## src/rtl/unidad_de_riesgos.sv

```systemverilog
// Hazard and forwarding controller for the 5-stage pipeline: ALU operand forwarding,
// load-use stalls with configurable latency, branch flushes and saturating perf counters.
module unidad_de_riesgos #(
   parameter int REG_ADDR_W   = 5,
   parameter int CNT_W        = 16,
   parameter int LOAD_LAT     = 1,
   parameter int BRANCH_STAGE = 3
) (
   input  logic                  clk,
   input  logic                  reset,
   input  logic [REG_ADDR_W-1:0] id_rs,
   input  logic [REG_ADDR_W-1:0] id_rt,
   input  logic                  id_uses_rs,
   input  logic                  id_uses_rt,
   input  logic [REG_ADDR_W-1:0] ex_rs,
   input  logic [REG_ADDR_W-1:0] ex_rt,
   input  logic                  ex_memRead,
   input  logic [REG_ADDR_W-1:0] ex_wr_addr,
   input  logic                  mem_regWrite,
   input  logic [REG_ADDR_W-1:0] mem_wr_addr,
   input  logic                  wb_regWrite,
   input  logic [REG_ADDR_W-1:0] wb_wr_addr,
   input  logic                  br_taken,
   input  logic                  clr_counts,
   output logic                  o_pc_write,
   output logic                  o_if_id_write,
   output logic                  o_id_ex_bubble,
   output logic                  o_flush_if_id,
   output logic                  o_flush_id_ex,
   output logic                  o_flush_ex_mem,
   output logic [1:0]            o_fwd_a,
   output logic [1:0]            o_fwd_b,
   output logic                  o_stalled,
   output logic [CNT_W-1:0]      o_stall_count,
   output logic [CNT_W-1:0]      o_flush_count
);

   typedef enum logic {RUN, STALL} state_t;

   state_t     state, next_state;
   logic [2:0] remaining, next_remaining;
   logic [1:0] fwd_a, fwd_b;
   logic       hz;
   logic       stall_cycle;

   // MEM stage holds the youngest result, so it wins over WB; r0 is hardwired zero.
   always_comb begin
      fwd_a = 2'b00;
      fwd_b = 2'b00;
      if (mem_regWrite && mem_wr_addr != '0 && mem_wr_addr == ex_rs)
         fwd_a = 2'b10;
      else if (wb_regWrite && wb_wr_addr != '0 && wb_wr_addr == ex_rs)
         fwd_a = 2'b01;
      if (mem_regWrite && mem_wr_addr != '0 && mem_wr_addr == ex_rt)
         fwd_b = 2'b10;
      else if (wb_regWrite && wb_wr_addr != '0 && wb_wr_addr == ex_rt)
         fwd_b = 2'b01;
   end

   assign hz = ex_memRead && (ex_wr_addr != '0) &&
               ((id_uses_rs && id_rs == ex_wr_addr) || (id_uses_rt && id_rt == ex_wr_addr));

   // A taken branch squashes the stalled instruction, so it never counts as a stall cycle.
   assign stall_cycle = !br_taken && ((state == STALL) || hz);

   always_ff @(posedge clk or negedge reset) begin
      if (!reset) begin
         state     <= RUN;
         remaining <= 3'd0;
      end else begin
         state     <= next_state;
         remaining <= next_remaining;
      end
   end

   always_comb begin
      next_state     = state;
      next_remaining = remaining;
      if (br_taken) begin
         next_state     = RUN;
         next_remaining = 3'd0;
      end else begin
         case (state)
            RUN: begin
               if (hz && LOAD_LAT > 1) begin
                  next_state     = STALL;
                  next_remaining = 3'(LOAD_LAT - 1);
               end
            end
            STALL: begin
               if (remaining <= 3'd1) begin
                  next_state     = RUN;
                  next_remaining = 3'd0;
               end else begin
                  next_remaining = remaining - 3'd1;
               end
            end
            default: begin
               next_state     = RUN;
               next_remaining = 3'd0;
            end
         endcase
      end
   end

   // Outputs are forced low while reset is held, independent of the clock.
   always_comb begin
      o_pc_write     = 1'b0;
      o_if_id_write  = 1'b0;
      o_id_ex_bubble = 1'b0;
      o_flush_if_id  = 1'b0;
      o_flush_id_ex  = 1'b0;
      o_flush_ex_mem = 1'b0;
      o_fwd_a        = 2'b00;
      o_fwd_b        = 2'b00;
      o_stalled      = 1'b0;
      if (reset) begin
         o_fwd_a   = fwd_a;
         o_fwd_b   = fwd_b;
         o_stalled = (state == STALL);
         if (br_taken) begin
            o_pc_write     = 1'b1;
            o_if_id_write  = 1'b1;
            o_flush_if_id  = 1'b1;
            o_flush_id_ex  = (BRANCH_STAGE >= 2);
            o_flush_ex_mem = (BRANCH_STAGE == 3);
         end else if (stall_cycle) begin
            o_id_ex_bubble = 1'b1;
         end else begin
            o_pc_write    = 1'b1;
            o_if_id_write = 1'b1;
         end
      end
   end

   always_ff @(posedge clk or negedge reset) begin
      if (!reset) begin
         o_stall_count <= '0;
         o_flush_count <= '0;
      end else if (clr_counts) begin
         o_stall_count <= '0;
         o_flush_count <= '0;
      end else begin
         if (stall_cycle && o_stall_count != '1)
            o_stall_count <= o_stall_count + CNT_W'(1);
         if (br_taken && o_flush_count != '1)
            o_flush_count <= o_flush_count + CNT_W'(1);
      end
   end

endmodule

```

## config.mk

```make
export PLATFORM = asap7
export DESIGN_NAME = unidad_de_riesgos
export DESIGN_NICKNAME = d
export VERILOG_FILES = /design/src/rtl/unidad_de_riesgos.sv
export SDC_FILE = /design/constraint.sdc
export NUM_CORES = 1
export LEC_CHECK = 0
export ABC_AREA = 1
export BUFFER_PORTS_ARGS = -buffer_cell BUFx2_ASAP7_75t_R
export CORE_ASPECT_RATIO = 2
export CORE_UTILIZATION = 45
export CORNER = BC
export DETAILED_ROUTE_END_ITERATION = 12
export GPL_ROUTABILITY_DRIVEN = 0
export GPL_TIMING_DRIVEN = 0
export PLACE_DENSITY = 0.72
export SKIP_CTS_REPAIR_TIMING = 1
export SYNTH_ARGS = -nofsm -noshare
export SYNTH_HDL_FRONTEND = slang
export SYNTH_SLANG_ARGS = --single-unit
```

## constraint.sdc

```tcl
# times in ps, capacitances in fF
create_clock -name clk -period 220 [get_ports clk]
set_input_delay 0 -clock clk [delete_from_list [all_inputs] [get_ports clk]]
set_output_delay 0 -clock clk [all_outputs]
set_load 2 [all_outputs]
```

==> results of run 1 <==
[cell usage in the layout (no fill, tap or decap)]
master	n
XNOR2x2	12
OR5x1	4
XNOR2x1	1
NOR2x2	8
BUFx3	15
TIEHIx1	36
NOR3x1	3
AOI21x1	23
OR3x1	2
INVx3	3
AO21x1	17
BUFx12	1
NAND2x2	2
NOR3x2	2
INVx1	55
OR4x1	4
NAND2x1	52
NOR2x1	42
BUFx2	98
XOR2x2	24
OAI21x1	23
AND3x1	12
INVx2	4
DFFASRHQNx1	36
AOI211x1	1
OA21x2	2
NAND3x2	3
AND4x2	1
BUFx6f	6
BUFx4	5
NAND3x1	13
AND2x2	10
[worst reg2reg max path, stage delays in order (launching register included)]
cell	delay [ps]
DFFASRHQNx1	56
NOR2x2	19
NAND2x2	14
NOR2x2	15
NAND3x2	20
NOR3x2	17
AOI21x1	20
BUFx6f	22
AOI21x1	14
NOR2x1	9
[cell families (layout without fill, tap and decap cells)]
group           after synthesis  after routing
flops                        36             36
other cells                   1             36
simple gates                158            158
buf+inv                      73            187
xor+xnor                     37             37
compound gates               66             66
[worst paths after layout]
kind                            depth (start not counted)                       endpoint                           from  slack (ps)
max in group asynchronous                               2   o_stall_count[4]$_DFFE_PN0P_                          reset         193
worst max register to register                          9   o_flush_count[7]$_DFFE_PN0P_   o_flush_count[0]$_DFFE_PN0P_         0.6
worst min register to register                          1  o_flush_count[13]$_DFFE_PN0P_  o_flush_count[13]$_DFFE_PN0P_          42
worst max-delay path                                    9   o_flush_count[7]$_DFFE_PN0P_   o_flush_count[0]$_DFFE_PN0P_         0.6
min in group clk                                        5  o_flush_count[13]$_DFFE_PN0P_                     clr_counts           1
worst min-delay path                                    2   o_stall_count[9]$_DFFE_PN0P_                          reset          -5
[layout make-up]
cell class | count | area, um^2 | area share [%]
tie | 36 | 1.57 | 2.57
inverter | 61 | 2.78 | 4.55
sequential | 36 | 13.6 | 22.3
multi-input combinational | 261 | 30.0 | 49.0
timing repair buffer | 106 | 8.14 | 13.3
clock inverter | 1 | 0.0729 | 0.119
tap | 106 | 3.09 | 5.05
buffer | 12 | 1.12 | 1.83
clock buffer | 7 | 0.816 | 1.33
[power by group through the flow]
stage	clock [mW]	sequential, mW	combinational (mW)
global route	0.191	0.164	0.197
global placement	0	0.169	0.174
CTS	0.185	0.164	0.176
floorplan	0	0.167	0.126
finish	0.182	0.163	0.189
detailed placement	0	0.169	0.176
[Yosys cell counts, types with 3 or more instances]
cell / n / area [um^2]
XNOR2x2: 12 / 1.92
NAND2x1: 52 / 4.55
DFFASRHQNx1: 36 / 13.6
AO21x1: 17 / 1.49
INVx2: 4 / 0.233
NAND3x1: 13 / 2.08
OAI21x1: 23 / 2.68
BUFx2: 7 / 0.510
NOR2x1: 42 / 3.67
NAND3x2: 3 / 0.875
NOR3x1: 3 / 0.481
OR5x1: 4 / 0.467
INVx1: 55 / 2.41
AOI21x1: 23 / 2.68
AND2x2: 10 / 0.875
OR4x1: 4 / 0.408
AND3x1: 12 / 1.05
XOR2x2: 24 / 3.85
BUFx6f: 3 / 0.437
NOR2x2: 8 / 1.17
[metal layers]
metal	global-route usage [%]	vias up
M2	13.6	1905
M4	1.90	50
M6	0	0
M3	19.4	164
M7	0	-
M5	3.36	0
M1	-	1415
[sequential cells by signal, summed over array words and instances (netlist names)]
name and cells:
o_flush_count 16, o_stall_count 16, state 1, remaining 3
[through the flow]
| stage | setup TNS, ps | instance area (um^2) | power (mW) | utilization [%] |
|---|---|---|---|---|
| finish | 0 | 61.2 | 0.534 | 59.1 |
| global route | -50.2 | 61.2 | 0.551 | 59.1 |
| CTS | -113 | 59.2 | 0.526 | 57.2 |
| detailed placement | -76.2 | 58.3 | 0.345 | 56.3 |
| global placement | -60.8 | 58.3 | 0.343 | 56.3 |
| floorplan | 0 | 49.1 | 0.293 | - |
==> metrics.cfg, run 1 <==
[routing]
wl_um = 1010
viasPerCell = 5.65
drc = 0
wl_m4_um = 57
drtPass1Iterations = 4
via_count = 3534
wl_m2_um = 298
avgRoutedWirePerCell_um = 1.61
route.top_layer_used = M5
m3_length_um = 593
drtIter0Drc = 14
ant_nets = 0

[critical_path]
critPathLaunchType = register
crit_path_end_kind = register
slowest_delay_ps = 56
path_max_fanout = 10
critPathKind = reg -> reg
crit_path_top_delay_cell = DFFASRHQNx1
arrival_ps = 249
crit_family = simple AND/OR/NAND/NOR gates
crit_buf_inv = 1
crit_required_ps = 249
crit_chain = NOR2x2 > NAND2x2 > NOR2x2 > NAND3x2 > NOR3x2 > AOI21x1 > BUFx6f > AOI21x1 > NOR2x1

[clock_network]
clkLatencyLatePin_ps = 42
clk_pin_slew_worst_paths_ps = 18
cts_made_buffers = 5
h-tree-depth = 2
root_buffer = BUFx4
cts_buffer_depth = 2
clock-sinks = 36
cts_tree = done

[placed_design]
dp_hpwl_um = 814
dp.cells = 596
placement.io_buffers = 84
place_ws_ps = -8.83

[synthesis]
synth_compound_area_share_pct = 15.2
synth_xor_area_share_pct = 12.5
synth_fa_ha_area_share_pct = 0
ys_ff_latch = 36
syn_area_um2 = 47.6
syn_avg_cell_area_um2 = 0.128
synth_cells = 371
async_reset_ff_share_pct = 100
dominantRegCellSynth = DFFASRHQNx1
synth_comb_area_leader = simple AND/OR/NAND/NOR gates
ys_seq_area_share_pct = 28.7
synthSimpleGateAreaFrac_pct = 35.3
yosys_warnings = 1
synthDistinctLibCells = 30

[cells_and_area]
diodes = 0
instances_no_fill = 626
fin_nets = 563
fillerInstances = 591
drive_gt1_share_pct = 37.7
area_growth_pct = 28.7

[sta]
slew_headroom_pct = 59.7
hold_viol_final = 10
grt_setup_unrepaired = true
finalWorstSetupSlack_ps = 0.602
fmax_mhz = 4560
fin_crit_sh_pct = 99.7
tightestPinTransition_ps = 129
setup_viol = 0
holdWs_ps = -4.55
fin_skew_ps = 2.50
finalCriticalPeriod_ps = 219
slew_violations = 0

[pwr]
p_comb_share_pct = 35.4
vdd_drop_max_mv = 4.67
pwr-share-clk_pct = 34.1
pwr-share-seq_pct = 30.5
p_int_mw = 0.335
p_leak_nw = 34.0
p_switching_mw = 0.199
p_sw_share_pct = 37.3
power_density_mw_per_mm2 = 8730

[floorplan]
num_io_pins = 87
die_y_um = 16.5
fp-row-count = 53
coreArea_um2 = 104
die_x_um = 9.27
dieArea_um2 = 153
start_util_pct = 45.9

[outcome]
outcome = finished with violations
violations = hold timing

[global_route]
grt_first_pass_wirelength_um = 1600
grt_max_degree = 40
gr-usage-all-layers_pct = 8.01
grt_pass1_vias = 3575
overflow = 0

[hold_path]
hp-class = in -> async

[job]
max_cap_violations = 0

Power figures use the tool's default switching activity.
==> run 2, diff against run 1 <==
Settings changed: MAX_ROUTING_LAYER set to M5.
==> run 2 against run 1 <==
Compared with the run above:
- the run still ends with hold timing unresolved
- critical path depth unchanged
- power about the same
- cell count grew 0.16%
- sequential power barely moved
- global-route usage rose by 2.5 points
- sequential share of layout area hardly changed
- largest cell class unchanged
==> metrics.cfg, run 2 (same netlist as run 1, synthesis figures left out) <==
[cells_and_area]
drive_gt1_share_pct = 37.8
diodes = 0
area_growth_pct = 28.9
final_common_cell = BUFx2
fin_util_pct = 59.2
fin_nets = 564
reg_top3 = o_flush_count x16, o_stall_count x16, remaining x3
final_cell_mix = BUFx2, INVx1, NAND2x1, NOR2x1
finalInstanceArea_um2 = 61.3
instances_no_fill = 627

[sta]
holdWs_ps = -3.92
slew_violations = 0
grt_setup_unrepaired = true
fin_tns_setup_ps = 0
hold_viol_final = 10
slew_headroom_pct = 60.0
finalCriticalPeriod_ps = 219
tightestPinTransition_ps = 128
setup_viol = 0
fin_crit_sh_pct = 99.8
fmax_mhz = 4560
fin_skew_ps = 2.58
finalWorstSetupSlack_ps = 0.505

[placed_design]
placement.io_buffers = 84
place_ws_ps = -8.92
dp_hpwl_um = 814
dp.cells = 596
dpl_cell_area_um2 = 58.3

[floorplan]
coreArea_um2 = 104
num_io_pins = 87
start_util_pct = 45.9
die_x_um = 9.27
die_y_um = 16.5
fp-row-count = 53
dieArea_um2 = 153

[pwr]
vdd_drop_max_mv = 4.66
power_density_mw_per_mm2 = 8720
pwr-share-seq_pct = 30.5
p_sw_share_pct = 37.3
p_switching_mw = 0.199
p_leak_nw = 34.1
p_int_mw = 0.335
finalPower_mw = 0.534
pwr-share-clk_pct = 34.1
p_comb_share_pct = 35.4

[outcome]
outcome = finished with violations
violations = hold timing

[clock_network]
cts_buffer_depth = 2
cts_made_buffers = 5
h-tree-depth = 2
cts_tree = done
clkLatencyLatePin_ps = 42
root_buffer = BUFx4
clock-sinks = 36
clk_pin_slew_worst_paths_ps = 18

[critical_path]
arrival_ps = 249
slowest_delay_ps = 56
crit_path_top_delay_cell = DFFASRHQNx1
crit_family = simple AND/OR/NAND/NOR gates
crit_buf_inv = 1
path_max_fanout = 10
crit_required_ps = 249
critPathKind = reg -> reg
crit_chain = NOR2x2 > NAND2x2 > NOR2x2 > NAND3x2 > NOR3x2 > AOI21x1 > BUFx6f > AOI21x1 > NOR2x1
crit_path_end_kind = register
critPathLaunchType = register

[routing]
avgRoutedWirePerCell_um = 1.60
viasPerCell = 5.63
drtPass1Iterations = 3
wl_m4_um = 46
drtIter0Drc = 21
drc = 0
via_count = 3532
wl_um = 1010
wl_m2_um = 311
m3_length_um = 599
ant_nets = 0

[global_route]
gr-usage-all-layers_pct = 10.5
overflow = 0
grt_max_degree = 40
grt_first_pass_wirelength_um = 1610
grt_pass1_vias = 3547

[hold_path]
hp-class = in -> async

[job]
max_cap_violations = 0

-- run 2: changes by cell type in the layout (fill, tap and decap cells not counted), sizes merged --
cell	before	now
BUF	125	126
-- run 2: worst paths after layout --
| path | from | to | slack [ps] | cells past startpoint |
|---|---|---|---|---|
| min in group clk | clr_counts | o_flush_count[13]$_DFFE_PN0P_ | 1 | 5 |
| setup reg to reg | o_flush_count[0]$_DFFE_PN0P_ | o_flush_count[7]$_DFFE_PN0P_ | 0.5 | 9 |
| max in group asynchronous | reset | o_stall_count[4]$_DFFE_PN0P_ | 193 | 2 |
| hold reg to reg | o_flush_count[13]$_DFFE_PN0P_ | o_flush_count[13]$_DFFE_PN0P_ | 42 | 1 |
| setup / recovery | o_flush_count[0]$_DFFE_PN0P_ | o_flush_count[7]$_DFFE_PN0P_ | 0.5 | 9 |
| hold / removal | reset | o_stall_count[9]$_DFFE_PN0P_ | -4 | 2 |
-- run 2: area by class of cell --
class / count / area, um^2
fillers: 588 / 42.2
inverters: 61 / 2.78
clock buffers: 7 / 0.816
flip-flops and latches: 36 / 13.6
clock inverters: 1 / 0.0729
tie cells: 36 / 1.57
well taps: 106 / 3.09
repair buffers: 107 / 8.22
plain buffers: 12 / 1.12
multi-input cells: 261 / 30.0
-- run 2: power by group through the flow --
stage          Clock (mW)  Sequential (mW)  Combinational (mW)
2_1_floorplan           0            0.167               0.126
3_3_place_gp            0            0.169               0.174
3_5_place_dp            0            0.169               0.176
4_1_cts             0.185            0.164               0.176
5_1_grt             0.191            0.164               0.197
6_report            0.182            0.163               0.189
-- run 2: routing by layer --
layer,share of wire (%),up-vias,global-route usage (%)
M6,0,0,-
M2,31,1905,14.1
M7,0,-,-
M1,-,1417,-
M5,4.8,0,3.02
M3,60,158,19.7
M4,4.6,52,1.43
-- run 2: worst reg2reg max path: cells and delay by family, from the launching register on --
kind	cells	stage delay (ps)
compound gates	2	35
simple gates	6	94
flops	1	56
buf+inv	1	22
==> run 3, diff against run 2 <==
Clock period 220 ps to 248 ps, I/O delays scaled along.
==> run 3 against run 2 <==
Compared with the run above:
- the run now ends clean
- count of clock-buffer cells in the layout unchanged
- hold slack better by 5.1 ps
- final area decreased by 2.4%
- cell count is 2.2% lower
- global-route usage unchanged
- combinational power decreased by 16%
- clock power shrank 11%
- via count is 3.2% lower
- non-clock buffer count fell by 14
- utilization down 1.4 points
- critical path type unchanged
- largest power group is now the clock network
==> metrics.cfg, run 3 (same netlist as run 1, synthesis figures left out) <==
[global_route]
grt_first_pass_wirelength_um = 1610
overflow = 0
grt_pass1_vias = 3547
grt_max_degree = 40
gr-usage-all-layers_pct = 10.5

[critical_path]
crit_required_ps = 276
arrival_ps = 259
reg2regPathDepth = 7
path_max_fanout = 9
crit_path_end_kind = register
critPathLaunchType = register
critPathKind = reg -> reg

[clock_network]
clkLatencyLatePin_ps = 42
clk_pin_slew_worst_paths_ps = 17
clock-sinks = 36
cts_made_buffers = 5
cts_tree = done
cts_buffer_depth = 2
root_buffer = BUFx4
h-tree-depth = 2

[floorplan]
start_util_pct = 45.9
coreArea_um2 = 104
dieArea_um2 = 153
fp-row-count = 53
num_io_pins = 87
die_x_um = 9.27
die_y_um = 16.5

[routing]
wl_m2_um = 303
drtIter0Drc = 26
m3_length_um = 586
drc = 0
viasPerCell = 5.58
wl_um = 985
ant_nets = 0
drtPass1Iterations = 4
wl_m4_um = 45
via_count = 3420
avgRoutedWirePerCell_um = 1.61

[placed_design]
placement.io_buffers = 84
dp_hpwl_um = 814
dp.cells = 596
dpl_cell_area_um2 = 58.3

[cells_and_area]
final_common_cell = BUFx2
area_growth_pct = 25.8
diodes = 0
fin_nets = 550
fillerInstances = 590
fin_util_pct = 57.8
instances_no_fill = 613
final_cell_mix = BUFx2, INVx1, NAND2x1, NOR2x1
finalInstanceArea_um2 = 59.9
drive_gt1_share_pct = 36.1
reg_top3 = o_flush_count x16, o_stall_count x16, remaining x3

[pwr]
power_density_mw_per_mm2 = 7790
p_leak_nw = 31.9
vdd_drop_max_mv = 4.05

[sta]
fmax_mhz = 4340
fin_skew_ps = 2.37
tightestPinTransition_ps = 82.3
finalCriticalPeriod_ps = 230
slew_headroom_pct = 74.3
fin_tns_setup_ps = 0
grt_setup_unrepaired = false
setup_viol = 0
hold_viol_final = 0
holdWs_ps = 1.21
fin_crit_sh_pct = 92.9
slew_violations = 0

[hold_path]
hp-class = in -> reg
whs_path_depth = 5

[job]
max_cap_violations = 0

[outcome]
outcome = completed

[run 3: final timing paths]
kind / from / slack, ps / endpoint
max: o_stall_count[4]$_DFFE_PN0P_ / 18 / o_stall_count[8]$_DFFE_PN0P_
min: clr_counts / 1 / o_flush_count[13]$_DFFE_PN0P_
max reg2reg: o_stall_count[4]$_DFFE_PN0P_ / 18 / o_stall_count[8]$_DFFE_PN0P_
min reg2reg: o_flush_count[13]$_DFFE_PN0P_ / 42 / o_flush_count[13]$_DFFE_PN0P_
max in group asynchronous: reset / 186 / o_stall_count[4]$_DFFE_PN0P_
min in group asynchronous: reset / 2 / o_stall_count[15]$_DFFE_PN0P_
[run 3: routing by layer]
layer	vias up	part of all wire [%]	global-route usage [%]
M1	1389	-	-
M2	1822	31	14.1
M3	155	59	19.7
M4	54	4.6	1.43
M5	0	5.0	3.02
M6	0	0	-
M7	-	0	-
[run 3: area by class of cell]
class / instances / area [um^2] / share of cell area, %
Timing Repair Buffer: 93 / 6.78 / 11.3
Clock buffer: 7 / 0.816 / 1.36
Tap cell: 106 / 3.09 / 5.16
Buffer: 12 / 1.12 / 1.88
Sequential cell: 36 / 13.6 / 22.8
Tie cell: 36 / 1.57 / 2.63
Clock inverter: 1 / 0.0729 / 0.122
Multi-Input combinational cell: 261 / 30.0 / 50.1
Inverter: 61 / 2.78 / 4.65
[run 3: per-stage QoR]
| stage | power (mW) | worst slack, ps |
|---|---|---|
| 2_1_floorplan | 0.260 | 38.9 |
| 3_3_place_gp | 0.304 | 19.7 |
| 3_5_place_dp | 0.306 | 19.1 |
| 4_1_cts | 0.466 | 16.3 |
| 5_1_grt | 0.481 | 6.71 |
| 6_report | 0.466 | 17.5 |
[run 3: power breakdown]
| part | internal (mW) | leakage [nW] | switching [mW] |
|---|---|---|---|
| logic | 0.0747 | 27.6 | 0.0841 |
| clock network | 0.0826 | 0.701 | 0.0791 |
| registers | 0.134 | 3.63 | 0.0120 |
| total | 0.291 | 31.9 | 0.175 |
[run 3: worst max-delay path, stage by stage (launching register included)]
cell         delay, ps
DFFASRHQNx1         58
NOR2x2              16
AND4x2              21
NAND3x2             20
NOR3x2              31
OAI21x1             44
NAND2x1             13
NAND2x1             10
